This design was run with a modified .lib file in place of the original IHP SG13G2 PDK's. Gate delays, capacitances and power were changed (see the excerpt below), so these are not the results of the original IHP SG13G2. The PDK's .lef, .gds and wire RC files are unchanged.

File: src/rtl/decrementer5b_timer.sv
// Loadable down-counting timer on a ripple-borrow decrement chain; one-shot or auto-reload.
// Latency: load/step visible one cycle after the edge; done is a registered 1-cycle pulse.
module decrementer5b_timer #(
  parameter int unsigned WIDTH       = 5,
  parameter bit          AUTO_RELOAD = 1'b0
) (
  input  logic             clk,
  input  logic             rst,
  input  logic             load,
  input  logic [WIDTH-1:0] load_val,
  input  logic             enable,
  input  logic             abort,
  output logic [WIDTH-1:0] count,
  output logic             busy,
  output logic             done
);

  typedef enum logic [1:0] {
    ST_IDLE = 2'd0,
    ST_RUN  = 2'd1,
    ST_DONE = 2'd2
  } state_t;

  state_t           state_q;
  logic [WIDTH-1:0] count_q;
  logic [WIDTH-1:0] reload_q;
  logic             busy_q;
  logic             done_q;
  logic [WIDTH-1:0] count_d;
  logic             zero_below;

  // Bit i toggles when every lower bit is zero, i.e. the borrow ripples up to it.
  always_comb begin
    count_d    = '0;
    zero_below = 1'b1;
    for (int i = 0; i < int'(WIDTH); i++) begin
      count_d[i] = count_q[i] ^ zero_below;
      zero_below = zero_below & ~count_q[i];
    end
  end

  always_ff @(posedge clk or posedge rst) begin
    if (rst) begin
      state_q  <= ST_IDLE;
      count_q  <= '0;
      reload_q <= '0;
      busy_q   <= 1'b0;
      done_q   <= 1'b0;
    end else begin
      done_q <= 1'b0;
      if (abort) begin
        state_q <= ST_IDLE;
        busy_q  <= 1'b0;
      end else if (load) begin
        count_q  <= load_val;
        reload_q <= load_val;
        if (load_val != '0) begin
          state_q <= ST_RUN;
          busy_q  <= 1'b1;
        end else begin
          state_q <= ST_DONE;
          busy_q  <= 1'b0;
          done_q  <= 1'b1;
        end
      end else begin
        case (state_q)
          ST_RUN: begin
            if (enable) begin
              // Expiry is caught at 1 so the chain never wraps through zero.
              if (count_q == WIDTH'(1)) begin
                done_q <= 1'b1;
                if (AUTO_RELOAD) begin
                  count_q <= reload_q;
                end else begin
                  count_q <= '0;
                  state_q <= ST_DONE;
                  busy_q  <= 1'b0;
                end
              end else begin
                count_q <= count_d;
              end
            end
          end
          ST_DONE: begin
            state_q <= ST_IDLE;
            busy_q  <= 1'b0;
          end
          default: begin
            state_q <= ST_IDLE;
            busy_q  <= 1'b0;
          end
        endcase
      end
    end
  end

  assign count = count_q;
  assign busy  = busy_q;
  assign done  = done_q;

endmodule

File: config.mk
export PLATFORM = ihp-sg13g2
export DESIGN_NAME = decrementer5b_timer
export DESIGN_NICKNAME = d
export VERILOG_FILES = /design/src/rtl/decrementer5b_timer.sv
export SDC_FILE = /design/constraint.sdc
export NUM_CORES = 1
export LEC_CHECK = 0
export BUFFER_PORTS_ARGS = -buffer_cell sg13g2_buf_4
export CORE_AREA = 17 17 80 83
export DETAILED_ROUTE_END_ITERATION = 10
export DIE_AREA = 0 0 97 100
export LIB_FILES = /design/modified/sg13g2_stdcell_typ_1p20V_25C.lib
export SLEW_MARGIN = 20
export SYNTH_ARGS = -nofsm -noshare
export SYNTH_HDL_FRONTEND = slang
export SYNTH_SLANG_ARGS = --single-unit
File: constraint.sdc
create_clock -name clk -period 0.8 [get_ports clk]
set_input_delay 0.12 -clock clk [delete_from_list [all_inputs] [get_ports clk]]
set_output_delay 0.12 -clock clk [all_outputs]
set_load 0.005 [all_outputs]
File: ihp-sg13g2_excerpts/config.mk
# Excerpt of ihp-sg13g2/config.mk
# The design's config.mk overrides what is set with ?=.
export DONT_USE_CELLS += \
sg13g2_lgcp_1 \
sg13g2_sighold \
sg13g2_slgcp_1 \
sg13g2_dfrbp_2
export IO_PLACER_V ?= Metal2
export IO_PLACER_H ?= Metal3
export MIN_ROUTING_LAYER    ?= Metal2
export MAX_ROUTING_LAYER    ?= Metal5
File: ihp-sg13g2_excerpts/tech.lef
# Excerpt of ihp-sg13g2/lef/sg13g2_tech.lef
LAYER Metal2
  TYPE ROUTING ;
  DIRECTION VERTICAL ;
  PITCH 0.48 ;
  WIDTH 0.20 ;
END Metal2
LAYER Metal3
  TYPE ROUTING ;
  DIRECTION HORIZONTAL ;
  PITCH 0.42 ;
  WIDTH 0.20 ;
END Metal3
LAYER Metal4
  TYPE ROUTING ;
  DIRECTION VERTICAL ;
  PITCH 0.48 ;
  WIDTH 0.20 ;
END Metal4
LAYER Metal5
  TYPE ROUTING ;
  DIRECTION HORIZONTAL ;
  PITCH 0.42 ;
  WIDTH 0.20 ;
END Metal5
# Excerpt of ihp-sg13g2/lef/sg13g2_stdcell.lef
SITE CoreSite
  CLASS CORE ;
  SIZE 0.48 BY 3.78 ;
END CoreSite
File: ihp-sg13g2_excerpts/setRC.tcl
# Excerpt of ihp-sg13g2/setRC.tcl
# kohm/um and pF/um, for estimates until the routed wires are extracted.
set_layer_rc -layer Metal2 -resistance 2.53519E-03 -capacitance 1.69121E-04
set_layer_rc -layer Metal3 -resistance 1.54329E-03 -capacitance 1.82832E-04
set_layer_rc -layer Metal4 -resistance 6.31424E-04 -capacitance 1.66454E-04
set_layer_rc -layer Metal5 -resistance 6.84051E-04 -capacitance 8.57431E-05
set_wire_rc -signal -resistance 2.07259E-03 -capacitance 1.73072E-04
set_wire_rc -clock -resistance 2.48603E-03 -capacitance 1.44812E-04
File: ihp-sg13g2_excerpts/modified/cells.lib
/* modified .lib (not the original values) */
/* An excerpt, not the whole library; the values are the modified ones that the flow read. It holds,
   for a selection of cell families, the type with the most instances after synthesis of the first
   run. It also covers part of the worst setup path after layout of the first run. Delay tables are
   given for some arcs of that path, cut to the rows and columns near its slews and loads. Of an
   arc's conditions, only those that set its delay on the path are kept. The other tables are
   samples, cut to their first index points. Everything else is left out. */
/* /design/modified/sg13g2_stdcell_typ_1p20V_25C.lib (modified) */
library (sg13g2_stdcell_typ_1p20V_25C) {
  delay_model : table_lookup;
  capacitive_load_unit (1,pf);
  leakage_power_unit : "1pW";
  time_unit : "1ns";
  voltage_unit : "1V";
  nom_voltage : 1.2;
  power_lut_template (POWER_7x7ds1) {
    variable_1 : input_transition_time;
    variable_2 : total_output_net_capacitance;
  }
  lu_table_template (TIMING_DELAY_7x7ds1) {
    variable_1 : input_net_transition;
    variable_2 : total_output_net_capacitance;
  }
  power_lut_template (passive_POWER_7x1ds1) {
    variable_1 : input_transition_time;
  }
  cell (sg13g2_a21oi_1) {
    area : 9.072;
    cell_leakage_power : 115.622;
    pin (Y) {
      direction : "output";
      function : "!((A1*A2)+B1)";
    }
    pin (A1) {
      direction : "input";
      capacitance : 0.0029235;
    }
    pin (A2) {
      direction : "input";
      capacitance : 0.00295801;
    }
    pin (B1) {
      direction : "input";
      capacitance : 0.00279194;
    }
  }
  cell (sg13g2_a22oi_1) {
    area : 10.8486;
    pin (Y) {
      direction : "output";
      function : "!((A1*A2)+(B1*B2))";
      timing () {
        related_pin : "B2";
        timing_sense : negative_unate;
        timing_type : combinational;
        when : "(A1 * !A2)";
        cell_fall (TIMING_DELAY_7x7ds1) {
          index_1 ("0.0186, 0.0966");
          index_2 ("0.001, 0.0234, 0.039");
          values ( \
            "0.0332186, 0.123368, 0.184836", \
            "0.0574563, 0.163602, 0.225734" \
          );
        }
      }
    }
    pin (A1) {
      direction : "input";
      capacitance : 0.0030105;
    }
    pin (A2) {
      direction : "input";
      capacitance : 0.00300282;
    }
    pin (B1) {
      direction : "input";
      capacitance : 0.00294673;
    }
    pin (B2) {
      direction : "input";
      capacitance : 0.00292493;
    }
  }
  cell (sg13g2_and2_1) {
    area : 9.072;
    cell_leakage_power : 103.208;
    pin (X) {
      direction : "output";
      function : "(A*B)";
      timing () {
        related_pin : "A";
        timing_sense : positive_unate;
        timing_type : combinational;
        cell_rise (TIMING_DELAY_7x7ds1) {
          index_1 ("0.0186, 0.0966");
          index_2 ("0.001, 0.0234, 0.039");
          values ( \
            "0.0702754, 0.143187, 0.189512", \
            "0.104396, 0.17834, 0.224584" \
          );
        }
      }
    }
    pin (A) {
      direction : "input";
      capacitance : 0.00266969;
    }
    pin (B) {
      direction : "input";
      capacitance : 0.00266293;
    }
  }
  cell (sg13g2_buf_4) {
    area : 14.5152;
    cell_leakage_power : 273.257;
    pin (X) {
      direction : "output";
      function : "A";
      timing () {
        related_pin : "A";
        timing_sense : positive_unate;
        timing_type : combinational;
        cell_rise (TIMING_DELAY_7x7ds1) {
          index_1 ("0.0186, 0.0966");
          index_2 ("0.001, 0.0936");
          values ( \
            "0.0595247, 0.123036", \
            "0.0945521, 0.159057" \
          );
        }
      }
    }
    pin (A) {
      direction : "input";
      capacitance : 0.00314683;
    }
  }
  cell (sg13g2_dfrbpq_1) {
    area : 48.9888;
    cell_leakage_power : 285.889;
    pin (Q) {
      direction : "output";
      function : "IQ";
      timing () {
        related_pin : "CLK";
        timing_sense : non_unate;
        timing_type : rising_edge;
        cell_rise (TIMING_DELAY_7x7ds1) {
          index_1 ("0.0186, 0.0966, 0.174");
          index_2 ("0.001, 0.0234");
          values ( \
            "0.178196, 0.252574", \
            "0.221027, 0.29606", \
            "0.250289, 0.325185" \
          );
        }
      }
    }
    pin (CLK) {
      direction : "input";
      capacitance : 0.0026035;
      internal_power () {
        rise_power (passive_POWER_7x1ds1) {
          index_1 ("0.0186, 0.0966");
          values ( \
            "0.0135876, 0.0131124" \
          );
        }
      }
    }
    pin (D) {
      direction : "input";
      capacitance : 0.00133444;
    }
    pin (RESET_B) {
      direction : "input";
      capacitance : 0.00478146;
    }
    ff (IQ,IQN) {
      clear : "RESET_B'";
      clocked_on : "CLK";
      next_state : "D";
    }
  }
  cell (sg13g2_inv_1) {
    area : 5.4432;
    cell_leakage_power : 36.5419;
    pin (Y) {
      direction : "output";
      function : "!(A)";
      timing () {
        related_pin : "A";
        timing_sense : negative_unate;
        timing_type : combinational;
        cell_rise (TIMING_DELAY_7x7ds1) {
          index_1 ("0.0186, 0.0966, 0.174");
          index_2 ("0.001, 0.0234");
          values ( \
            "0.0127501, 0.0526361", \
            "0.0246967, 0.078975", \
            "0.0306648, 0.0998386" \
          );
        }
      }
    }
    pin (A) {
      direction : "input";
      capacitance : 0.00298215;
    }
  }
  cell (sg13g2_mux2_1) {
    area : 18.144;
    cell_leakage_power : 253.729;
    pin (X) {
      direction : "output";
      function : "(!S*A0)+(S*A1)";
      timing () {
        related_pin : "A0";
        timing_sense : positive_unate;
        timing_type : combinational;
        cell_rise (TIMING_DELAY_7x7ds1) {
          index_1 ("0.0186, 0.0966");
          index_2 ("0.001, 0.0234, 0.039");
          values ( \
            "0.0482127, 0.0913093, 0.118398", \
            "0.0698852, 0.113185, 0.140333" \
          );
        }
      }
    }
    pin (A0) {
      direction : "input";
      capacitance : 0.00250249;
    }
    pin (A1) {
      direction : "input";
      capacitance : 0.00259615;
    }
    pin (S) {
      direction : "input";
      capacitance : 0.00454528;
    }
  }
  cell (sg13g2_nand3_1) {
    area : 9.072;
    cell_leakage_power : 57.542;
    pin (Y) {
      direction : "output";
      function : "!(A*B*C)";
      timing () {
        related_pin : "A";
        timing_sense : negative_unate;
        timing_type : combinational;
        cell_rise (TIMING_DELAY_7x7ds1) {
          index_1 ("0.0186, 0.0966, 0.174");
          index_2 ("0.001, 0.0234");
          values ( \
            "0.022032, 0.076873", \
            "0.042393, 0.113836", \
            "0.0524965, 0.14321" \
          );
        }
      }
    }
    pin (A) {
      direction : "input";
      capacitance : 0.00279338;
    }
    pin (B) {
      direction : "input";
      capacitance : 0.00291921;
    }
    pin (C) {
      direction : "input";
      capacitance : 0.00288979;
    }
  }
  cell (sg13g2_nor2_1) {
    area : 7.2576;
    cell_leakage_power : 66.3388;
    pin (Y) {
      direction : "output";
      function : "!(A+B)";
      internal_power () {
        related_pin : "B";
        rise_power (POWER_7x7ds1) {
          index_1 ("0.0186, 0.0966, 0.174");
          index_2 ("0.001, 0.0234");
          values ( \
            "0.00324202, 0.0038484", \
            "0.00312094, 0.00348078", \
            "0.00334459, 0.00344867" \
          );
        }
      }
    }
    pin (A) {
      direction : "input";
      capacitance : 0.00215888;
    }
    pin (B) {
      direction : "input";
      capacitance : 0.00207253;
    }
  }
  cell (sg13g2_nor2b_2) {
    area : 12.7008;
    pin (Y) {
      direction : "output";
      function : "!(A+!B_N)";
      timing () {
        related_pin : "B_N";
        timing_sense : positive_unate;
        timing_type : combinational;
        cell_rise (TIMING_DELAY_7x7ds1) {
          index_1 ("0.0186, 0.0966, 0.174");
          index_2 ("0.001, 0.0468");
          values ( \
            "0.0707016, 0.192584", \
            "0.104926, 0.226914", \
            "0.127647, 0.250349" \
          );
        }
      }
    }
    pin (A) {
      direction : "input";
      capacitance : 0.00402687;
    }
    pin (B_N) {
      direction : "input";
      capacitance : 0.00190313;
    }
  }
  cell (sg13g2_o21ai_1) {
    area : 9.072;
    cell_leakage_power : 129.173;
    pin (Y) {
      direction : "output";
      function : "!((A1+A2)*B1)";
      timing () {
        related_pin : "A1";
        timing_sense : negative_unate;
        timing_type : combinational;
        cell_rise (TIMING_DELAY_7x7ds1) {
          index_1 ("0.0186, 0.0966");
          index_2 ("0.001, 0.0234, 0.039");
          values ( \
            "0.0407733, 0.136412, 0.2019", \
            "0.0581625, 0.15618, 0.22184" \
          );
        }
      }
      internal_power () {
        related_pin : "B1";
        rise_power (POWER_7x7ds1) {
          index_1 ("0.0186, 0.0966");
          index_2 ("0.001, 0.0234");
          values ( \
            "0.00302075, 0.00393678", \
            "0.00274719, 0.00351578" \
          );
        }
      }
    }
    pin (A1) {
      direction : "input";
      capacitance : 0.00269724;
    }
    pin (A2) {
      direction : "input";
      capacitance : 0.00267248;
    }
    pin (B1) {
      direction : "input";
      capacitance : 0.0025677;
    }
  }
  cell (sg13g2_or4_1) {
    area : 14.5152;
    cell_leakage_power : 85.6352;
    pin (X) {
      direction : "output";
      function : "(A+B+C+D)";
      timing () {
        related_pin : "D";
        timing_sense : positive_unate;
        timing_type : combinational;
        cell_fall (TIMING_DELAY_7x7ds1) {
          index_1 ("0.0186, 0.0966");
          index_2 ("0.001, 0.0234");
          values ( \
            "0.13931, 0.225165", \
            "0.16491, 0.251115" \
          );
        }
      }
    }
    pin (A) {
      direction : "input";
      capacitance : 0.00258785;
    }
    pin (B) {
      direction : "input";
      capacitance : 0.00249715;
    }
    pin (C) {
      direction : "input";
      capacitance : 0.00246439;
    }
    pin (D) {
      direction : "input";
      capacitance : 0.00238229;
    }
  }
}
# results with the modified .lib
# [Word level (Yosys, flattened, before mapping)]
# Cells that the tools add are included.
[word_totals] input_bits=10 ff_bits=9 out_inout_bits=7 elab_cells=47
[classes] n_reduce_logical=5 n_mux=22 n_eq_ne=4 bitwise=12
[ops] operator="two-way mux 5 bit" n=4
[ops] operator="two-way mux 1 bit" n=12
[ops] operator="two-way mux 2 bit" n=6
[ops] operator="inequality test 4 bit, second input constant" n=2
[ops] operator="== test 5 x 1 -> 1 bit, second input constant" n=1
[ops] operator="NOT 1 bit" n=5
[ops] operator="nonzero test 5 bit" n=1
[ops] operator="nonzero test 2 bit" n=2
[ops] operator="bitwise XOR 1 bit" n=4
[ops] operator="bitwise AND 1 bit" n=3
[ops] operator="AND reduction 3 bit" n=1
[ops] operator="== test 2 x 1 -> 1 bit, second input constant" n=1
[ops] operator="AND reduction 2 bit" n=1

# [Depth between registers and ports, before layout]
# Gate-level depths: netlist of the first run.
[depth] depth_word=9 mapped_depth=5 depth_no_buf=4

# [Least setup slack after synthesis of the first run]
# OpenSTA, ideal clock, no wires.
[synth_path] kind="reg2reg" start="register state_q[0]" end="register count_q[1] (netlist: count[1])" setup_slack_ps=63 synth_period_minus_slack_ps=737 required_ps=665 path_stages_with_launch=6 setup_time_ps=135 t_arrival_ps=602 cell_sequence="dfrbpq_1 -> nor2b_2 -> a22oi_1 -> buf_4 -> or4_1 -> nand3_1"
[synth_via] elab_chain_len=3
[synth_rtl] element="start, declared" line="24" source="state_t state_q;"
[synth_rtl] element="start signal, assigned" line="44" source="state_q <= ST_IDLE;"
[synth_rtl] element="start signal, assigned" line="52" source="state_q <= ST_IDLE;"
[synth_rtl] element="start signal, assigned" line="58" source="state_q <= ST_RUN;"
[synth_rtl] element="== test 2 x 1 -> 1 bit" line="66" source="case (state_q)"
[synth_rtl] element="nonzero test 2 bit (no source line)"
[synth_rtl] element="AND reduction 3 bit (no source line)"
[synth_rtl] element="end signal, assigned" line="55" source="count_q <= load_val;"
[synth_rtl] element="end signal, assigned" line="73" source="count_q <= reload_q;"
[synth_rtl] element="end signal, assigned" line="80" source="count_q <= count_d;"
[synth_rtl] element="end, declared" line="25" source="logic [WIDTH-1:0] count_q;"
# No other way between the ends.
# A chain may end at the register's enable or synchronous reset.

# [Worst setup path after layout of the first run]
# Ends and elaborated chain as after synthesis.

# [Cells and area after synthesis of the first run, for the excerpt's cell types]
[synth_cells_by_type] cell="nor2_1" n=11 total_area_um2=79.8
[synth_cells_by_type] cell="dfrbpq_1" n=8 total_area_um2=391.9
[synth_cells_by_type] cell="o21ai_1" n=7 total_area_um2=63.5
[synth_cells_by_type] cell="a21oi_1" n=4 total_area_um2=36.3
[synth_cells_by_type] cell="and2_1" n=4 total_area_um2=36.3
[synth_cells_by_type] cell="a22oi_1" n=3 total_area_um2=32.5
[synth_cells_by_type] cell="nand3_1" n=3 total_area_um2=27.2
[synth_cells_by_type] cell="inv_1" n=3 total_area_um2=16.3
[synth_cells_by_type] cell="nor2b_2" n=2 total_area_um2=25.4
[synth_cells_by_type] cell="mux2_1" n=1 total_area_um2=18.1
[synth_cells_by_type] cell="buf_4" n=1 total_area_um2=14.5
[synth_cells_by_type] cell="or4_1" n=1 total_area_um2=14.5
[synth_cells_by_type] cell="other types (7)" n=8 total_area_um2=78.0
[synth_cells_by_type] cell="all cells" n=56 total_area_um2=834.5

# [Worst setup path after layout of the first run, arc by arc]
# Extracted parasitics: loads include the wires, and delays are computed at the effective capacitance, not at the whole load.
[layout_path_start] kind="reg2reg" launch_clk_at_ns=0.1162
[layout_path_arcs] cell="dfrbpq_1" arc="CLK -> Q" edges="rise -> rise" wire_delay_in_ns=0.0000 input_slew_ns=0.0327 load_pF=0.0050 arc_delay_ns=0.1993 t_out_ns=0.3155
[layout_path_arcs] cell="nor2b_2" arc="B_N -> Y" edges="rise -> rise" wire_delay_in_ns=0.0000 input_slew_ns=0.0359 load_pF=0.0115 arc_delay_ns=0.1062 t_out_ns=0.4218
[layout_path_arcs] cell="a22oi_1" arc="B2 -> Y" edges="rise -> fall" wire_delay_in_ns=0.0002 input_slew_ns=0.0574 load_pF=0.0099 arc_delay_ns=0.0842 t_out_ns=0.5062
[layout_path_arcs] cell="or4_1" arc="D -> X" edges="fall -> fall" wire_delay_in_ns=0.0001 input_slew_ns=0.0795 load_pF=0.0042 arc_delay_ns=0.1716 t_out_ns=0.6778
[layout_path_arcs] cell="nand3_1" arc="A -> Y" edges="fall -> rise" wire_delay_in_ns=0.0000 input_slew_ns=0.0445 load_pF=0.0026 arc_delay_ns=0.0330 t_out_ns=0.7109
[layout_capture] t_arrival_ns=0.7109 required_ns=0.7852 setup_slack_ns=0.0742

# results with the modified .lib
==> impl_metrics.ini, run 1 <==
[synthesis]
synth_area_leaders = dfrbpq_1, nor2_1, o21ai_1
synthCells = 56
syn_area_per_cell_um2 = 14.9
synthTopCellsByCount = nor2_1, dfrbpq_1, o21ai_1
yosysSeqAreaShare_pct = 47.0
synth_nets = 66
syn_area_um2 = 835
synth_comb_area_leader = simple AND/OR/NAND/NOR gates
synth_xor_area_share_pct = 0
synth_warnings = 1
synth_most_common_cell = nor2_1
ys.flop_type = dfrbpq_1
synth-simple-area-share_pct = 30.4
yosys.area.top_type = dfrbpq_1
synth_compound_area_share_pct = 15.9
synth_cell_types = 19
synth_mux_area_share_pct = 2.17
yosysTopAreaCellShare_pct = 47.0
synth-seq-cells = 8

[placed_design]
io_buffers = 16
dpl.hpwl_mm = 1.42
place_ws_ns = 0.0438
place_congestion = 0.492

[clock_tree]
clk_latency_ns = 0.12
numCtsBuffers = 3
cts-root-buf = buf_2
cts_tree = done
cts_sinks = 8
htree_levels = 1
cts_buffer_depth = 2
cts.clk_slew.worst_paths_ns = 0.03
hold_buffers = 0

[die]
ioPinCount = 17
initial_utilization_pct = 22.1
die_h_um = 100
tap_cells = 0
std_cell_rows = 16
fp.dieW_um = 97
core-area_um2 = 3770
die_area_um2 = 9700

[global_route]
grt_max_degree = 9
overflow = 0
grt_pass1_vias = 482
grt_pass1_wl_mm = 2.87
grt_usage_pct = 2.80
antenna_found_initial = 0

[route]
post_drt_wl_per_cell_um = 19.8
drc = 0
drtIter0Drc = 37
first_pass_iters = 4
vias_per_cell = 5.45
postRouteAntennaNets = 0
drt_wl_total_mm = 1.66
num_vias = 458

[critical_path]
arrival_ns = 0.71
critPathMaxFanout = 3
startpoint_type = flip-flop
slowest_delay_ns = 0.20
required_ns = 0.79
crit_chain = nor2b_2, a22oi_1, or4_1, nand3_1
critPathKind = flip-flop to flip-flop
worst_setup_path_end_kind = flip-flop
crit_slowest_cell = dfrbpq_1

[status]
status = complete, no violations

[timing]
worst_clock_skew_ns = 0.00374
layout_worst_path_cycle_share_pct = 90.7
slew_violations = 0
fanout_violations = 0
grt_setup_unrepaired = yes
fmax_mhz = 1380
worst_slack_ns = 0.0743
setup_viol = 0
timing.final.hold_violations = 0
worst_pin_slew_ns = 0.119
slew_headroom_pct = 95.2
finalCriticalPeriod_ns = 0.726
tns_ns = 0

[worst_hold_path]
hold_class = primary input to flip-flop

[cells_and_area]
drive_gt1_share_pct = 27.4
final_util_pct = 30.6
n_antenna_cell = 0
synthToLayoutAreaGrowth_pct = 38.5
final_nets = 96

[pwr]
powerDensity_nw_per_um2 = 1130
irDropWorstVdd_v = 0.00477
leakage_nw = 151

[run]
max_cap_viol_count = 0
==> where the power goes <==
part | switching [mW] | internal (mW) | total, mW
Sequential | 0.0293 | 0.771 | 0.800
Clock | 0.0716 | 0.0997 | 0.171
Combinational | 0.121 | 0.215 | 0.335
==> metrics by stage <==
stage | std cells | hold slack [ns] | cell area (um^2) | total power [mW]
2_1_floorplan | 56 | 0.178 | 835 | 0.938
3_3_place_gp | 78 | 0.252 | 1100 | 1.14
3_5_place_dp | 78 | 0.253 | 1100 | 1.14
4_1_cts | 81 | 0.127 | 1130 | 1.31
5_1_grt | 84 | 0.120 | 1160 | 1.38
6_report | 84 | 0.128 | 1160 | 1.31
==> sequential cells by signal, indices dropped and copies added (netlist names) <==
| signal | cells |
|---|---|
| done | 1 |
| state_q | 2 |
| count | 5 |
==> metal layers <==
metal	GRT usage, %	routed length [um]	vias to the layer above
Metal3	4.22	787	2
Metal4	0	3	0
Metal2	7.46	870	198
Metal1	-	-	258
Metal5	0	0	-
==> path summary, 6_finish.rpt <==
path	startpoint	endpoint	slack, ns	cells after the start
setup / recovery	state_q[0]$_DFFE_PP0P_	count[1]$_DFFE_PP0P_	0.07	4
hold / removal	abort	done$_DFF_PP0_	0.13	2
setup reg to reg	state_q[0]$_DFFE_PP0P_	count[1]$_DFFE_PP0P_	0.07	4
hold reg to reg	count[3]$_DFFE_PP0P_	count[3]$_DFFE_PP0P_	0.31	2
max in group asynchronous	rst	count[1]$_DFFE_PP0P_	0.49	2
min in group asynchronous	rst	count[2]$_DFFE_PP0P_	0.28	2
==> cells in the final DEF (no fill, tap or decap), drive strengths merged <==
master | synthesis | routed
and3 | 1 | 1
dfrbpq | 8 | 8
a21oi | 4 | 4
nor4 | 2 | 2
or4 | 1 | 1
nand3 | 3 | 3
inv | 3 | 3
nand2b | 1 | 1
nand2 | 1 | 1
o21ai | 7 | 7
nor2 | 11 | 11
nor2b | 2 | 2
nor3 | 1 | 1
buf | 2 | 30
a22oi | 3 | 3
nand4 | 1 | 1
mux2 | 1 | 1
and2 | 4 | 4
==> repair_timing <==
| item | in CTS | in global routing |
|---|---|---|
| endpoints found under the setup margin | 0 | 5 |
| setup buffers | 0 | 3 |
| hold endpoints to repair | 0 | 0 |
| resized for setup | 0 | 2 |
==> cell families after synthesis <==
family          after synthesis
simple gates                 28
compound gates               14
flops                         8
buf+inv                       5
mux                           1
==> cell type report <==
class	count	area [um^2]
Fill cell	272	2620
Inverter	3	16.3
Timing Repair Buffer	27	316
Clock buffer	3	27.2
Sequential cell	8	392
Multi-Input combinational cell	43	405
==> worst max-delay path: cells and delay by family (launching register included) <==
family          cells  cell delay, ns
simple gates        3            0.31
flops               1            0.20
compound gates      1            0.08
(Power assumes the default switching activity.)
==> run 2, diff against run 1 <==
- BUFFER_PORTS_ARGS: -buffer_cell sg13g2_buf_4 -> -buffer_cell sg13g2_buf_1
# results with the modified .lib
==> run 2 against run 1 <==
  * Worst hold slack gained 0.028 ns
  * Clock power grew 2%
  * Clock-buffer cell count is the same
  * Sequential cell count is the same
  * Fmax shrank 3.2%
  * Clock skew is essentially flat
==> impl_metrics.ini, run 2 (same netlist as run 1, synthesis figures left out) <==
[route]
wl_metal2_um = 844
first_pass_iters = 2
num_vias = 476
vias_per_cell = 5.73
highest_layer = Metal4
drc = 0
drtIter0Drc = 37
route.metal3.wl_um = 790
post_drt_wl_per_cell_um = 19.9
dr_wl_metal4_um = 18
drt_wl_total_mm = 1.65
postRouteAntennaNets = 0

[critical_path]
required_ns = 0.78
critPathMaxFanout = 3
startpoint_type = flip-flop
arrival_ns = 0.73
critPathKind = flip-flop to flip-flop
worst_setup_path_end_kind = flip-flop

[placed_design]
place_congestion = 0.509
dpl.hpwl_mm = 1.38
io_buffers = 16

[timing]
slew_headroom_pct = 95.0
timing.final.hold_violations = 0
tns_ns = 0
fanout_violations = 0
layout_worst_path_cycle_share_pct = 93.7
worst_clock_skew_ns = 0.00421
setup_viol = 0
finalCriticalPeriod_ns = 0.750
worst_pin_slew_ns = 0.126
slew_violations = 0
fmax_mhz = 1330

[global_route]
grt_pass1_wl_mm = 2.78
grt_max_degree = 9
overflow = 0
antenna_found_initial = 0
grt_pass1_vias = 485
grt_usage_pct = 2.74

[clock_tree]
cts.clk_slew.worst_paths_ns = 0.03
htree_levels = 1
hold_buffers = 0
cts_tree = done
clk_latency_ns = 0.12
numCtsBuffers = 3
cts-root-buf = buf_2
cts_buffer_depth = 2
cts_sinks = 8

[cells_and_area]
final_cell_mix = buf_1, nor2_1, dfrbpq_1
final_util_pct = 27.3
synthToLayoutAreaGrowth_pct = 23.5
final_common_cell = buf_1
final_nets = 95
drive_gt1_share_pct = 7.23
largest_reg_flops = 5
n_antenna_cell = 0

[die]
core-area_um2 = 3770
die_area_um2 = 9700
fp.dieW_um = 97
die_h_um = 100
ioPinCount = 17
initial_utilization_pct = 22.1
tap_cells = 0
std_cell_rows = 16

[pwr]
leakage_nw = 156
powerDensity_nw_per_um2 = 1190
irDropWorstVdd_v = 0.00464

[status]
status = complete, no violations

[run]
max_cap_viol_count = 0

[worst_hold_path]
hold_class = primary input to flip-flop
run 2: cell count changes in the layout (fill, tap and decap cells not counted), sizes merged:
| cell | previous run | this run |
|---|---|---|
| buf | 30 | 29 |
run 2: path summary, 6_finish.rpt:
kind / from / end / depth (start not counted) / slack (ns)
max in group asynchronous: rst / count[1]$_DFFE_PP0P_ / 2 / 0.49
min: abort / done$_DFF_PP0_ / 2 / 0.16
max reg2reg: state_q[0]$_DFFE_PP0P_ / count[1]$_DFFE_PP0P_ / 4 / 0.05
max: state_q[0]$_DFFE_PP0P_ / count[1]$_DFFE_PP0P_ / 4 / 0.05
min in group asynchronous: rst / count[3]$_DFFE_PP0P_ / 2 / 0.29
min reg2reg: count[3]$_DFFE_PP0P_ / count[3]$_DFFE_PP0P_ / 2 / 0.31
run 2: power breakdown:
group          internal (mW)  switching (mW)  total (mW)
Combinational          0.133           0.119       0.252
Sequential             0.771          0.0285       0.799
Clock                 0.0998          0.0747       0.175
run 2: area by class of cell:
class	count	area [um^2]
multi-input combinational	43	405
timing repair buffer	26	191
inverter	3	16.3
clock buffer	3	27.2
fill	279	2740
sequential	8	392
run 2: stage by stage:
stage                     hold WS (ns)  power [mW]  area (um^2)  cells  setup slack, ns
final                            0.156        1.23         1030     83           0.0502
after global routing             0.158        1.29         1030     83         -0.00197
after CTS                        0.156        1.23         1010     80           0.0446
after detailed placement         0.286        1.06          980     77           0.0498
after global placement           0.280        1.06          980     77           0.0632
after floorplan                  0.178       0.938          835     56           0.0632
run 2: worst max-delay path, stage by stage, from the launching register on:
cell	delay [ns]
dfrbpq_1	0.20
nor2b_2	0.11
a22oi_1	0.09
or4_1	0.17
nand3_1	0.04
run 2: per-layer routing:
metal / vias to the layer above / track usage [%]
Metal1: 259 / -
Metal2: 211 / 7.30
Metal3: 6 / 4.14
Metal4: 0 / 0
Metal5: - / 0
run 2: timing repair:
action                                  4_1_cts  5_1_grt
setup buffers                                 0        3
endpoints found under the setup margin        0        5
gates resized for setup                       0        1
==> run 3, diff against run 2 <==
- ABC_AREA: default -> 1
# results with the modified .lib
==> run 3 against run 2 <==
  * Sequential share of layout area fell by 0.98 points
  * Combinational power grew 10%
  * Critical path depth is 3 higher
  * Register-to-register slack got worse by 0.02 ns
  * Largest power group unchanged
  * Final cell count increased by 9.6%
  * Sequential cell count is the same
  * Fmax shrank 2.1%
  * Sequential power grew 4.9%
  * Global-route usage grew 0.43 points
  * Critical endpoint is now count[4]$_DFFE_PP0P_
  * Clock power increased by 3%
  * Routed wire length increased by 23%
==> impl_metrics.ini, run 3 <==
[status]
status = complete, no violations

[synthesis]
synthCells = 69
synth_nets = 79
ys.flop_type = dfrbpq_1
synth_most_common_cell = o21ai_1
synthTopCellsByCount = o21ai_1, inv_1, nand2_1
syn_area_um2 = 918
yosys.area.top_type = dfrbpq_1
synth_warnings = 1
synth_cell_types = 14
synth_area_leaders = dfrbpq_1, o21ai_1, nand2_1
syn_area_per_cell_um2 = 13.3
yosysTopAreaCellShare_pct = 42.7
synth-seq-cells = 8
yosysSeqAreaShare_pct = 42.7

[route]
drt_wl_total_mm = 2.03
drtIter0Drc = 51
num_vias = 519
vias_per_cell = 5.70
post_drt_wl_per_cell_um = 22.3
postRouteAntennaNets = 0
drc = 0
first_pass_iters = 4

[cells_and_area]
synthToLayoutAreaGrowth_pct = 15.2
final_common_cell = buf_1
seqCellArea_um2 = 392
multiInputGateArea_um2 = 415
fillCellCount = 274
layout.cells.non_filler = 91
final_nets = 103
largest_reg_flops = 5
final_cell_mix = buf_1, o21ai_1, inv_1
n_antenna_cell = 0
drive_gt1_share_pct = 11.0

[clock_tree]
htree_levels = 1
cts_buffer_depth = 2
cts-root-buf = buf_2
numCtsBuffers = 3
cts_sinks = 8
hold_buffers = 0
cts_tree = done
clk_latency_ns = 0.12
cts.clk_slew.worst_paths_ns = 0.04

[pwr]
leakage_nw = 154
irDropWorstVdd_v = 0.00520
powerDensity_nw_per_um2 = 1230
total_power_mw = 1.30

[global_route]
grt_pass1_wl_mm = 3.19
overflow = 0
grt_usage_pct = 3.18
grt_max_degree = 9
antenna_found_initial = 0
grt_pass1_vias = 498

[die]
initial_utilization_pct = 24.3
ioPinCount = 17
die_h_um = 100
die_area_um2 = 9700
std_cell_rows = 16
tap_cells = 0
core-area_um2 = 3770
fp.dieW_um = 97

[timing]
layout_worst_path_cycle_share_pct = 95.7
fanout_violations = 0
setup_viol = 0
tns_ns = 0
timing.final.hold_violations = 0
slew_headroom_pct = 93.8
worst_clock_skew_ns = 0.00163
worst_pin_slew_ns = 0.156
fmax_mhz = 1310
finalCriticalPeriod_ns = 0.766
slew_violations = 0

[critical_path]
critPathMaxFanout = 5
startpoint_type = flip-flop
worst_setup_path_end_kind = flip-flop
crit_path_start = state_q[0]$_DFFE_PP0P_
r2r_start = state_q[0]$_DFFE_PP0P_
critPathKind = flip-flop to flip-flop
reg2reg_depth = 7
arrival_ns = 0.77
reg2reg_slack_ns = 0.03
required_ns = 0.80
reg2reg_to = count[4]$_DFFE_PP0P_

[placed_design]
dpl.hpwl_mm = 1.55
dp.cells = 85
place_congestion = 0.471
io_buffers = 16

[worst_hold_path]
hold_depth = 3
hold_start = load_val[3]
hold_class = primary input to flip-flop
holdPathEnd = count[3]$_DFFE_PP0P_

[run]
max_cap_viol_count = 0
run 3: per-layer routing:
metal | global-route usage (%) | vias up | wire, um
Metal4 | 0 | 0 | 64
Metal3 | 4.06 | 11 | 799
Metal2 | 9.48 | 237 | 1170
Metal5 | 0 | - | 0
Metal1 | - | 271 | -
run 3: layout make-up:
class	count	share of cell area, %
clock buffers	3	2.57
inverters	13	7.20
multi-input cells	47	39.3
flip-flops and latches	8	37.0
repair buffers	20	13.9
run 3: worst max path at each step:
| stage | endpoint | slack (ns) | cells past startpoint |
|---|---|---|---|
| 2_1_floorplan | count[4]$_DFFE_PP0P_ | 0.15 | 7 |
| 3_3_place_gp | count[4]$_DFFE_PP0P_ | 0.1 | 7 |
| 3_5_place_dp | count[4]$_DFFE_PP0P_ | 0.07 | 7 |
| 4_1_cts | count[2]$_DFFE_PP0P_ | 0.05 | 6 |
| 5_1_grt | count[3]$_DFFE_PP0P_ | -0.0006 | 5 |
| 6_report | count[4]$_DFFE_PP0P_ | 0.03 | 7 |
run 3: worst max-delay path, stage by stage (launching register included):
cell	delay, ns
dfrbpq_1	0.22
nand2_1	0.06
o21ai_1	0.10
nand2_2	0.10
buf_1	0.07
o21ai_1	0.06
o21ai_1	0.03
inv_1	0.02
run 3: repair_timing:
| item | 4_1_cts | 5_1_grt |
|---|---|---|
| resized for setup | 0 | 2 |
| endpoints found under the setup margin | 0 | 3 |
| setup buffers | 0 | 3 |
run 3: metrics by stage:
| stage | hold WS, ns | util (%) | setup WS, ns | instance area (um^2) |
|---|---|---|---|---|
| global route | 0.168 | 28.0 | -0.000645 | 1060 |
| CTS | 0.162 | 27.1 | 0.0465 | 1020 |
| floorplan | 0.236 | - | 0.149 | 918 |
| detailed placement | 0.299 | 26.4 | 0.0669 | 996 |
| finish | 0.171 | 28.0 | 0.0340 | 1060 |
| global placement | 0.302 | 26.4 | 0.0979 | 996 |
run 3: logic make-up after synthesis:
logic type | after synthesis | synth area share [%]
AO/OA/AOI/OAI | 19 | 18.8
AND/OR/NAND/NOR | 28 | 25.3
flip-flops | 8 | 42.7
buffers and inverters | 14 | 13.2
run 3: where the power goes:
group	switching, mW	total, mW	internal, mW
clock	0.0810	0.181	0.100
sequential	0.0472	0.838	0.791
combinational	0.138	0.278	0.139
total	0.266	1.30	1.03
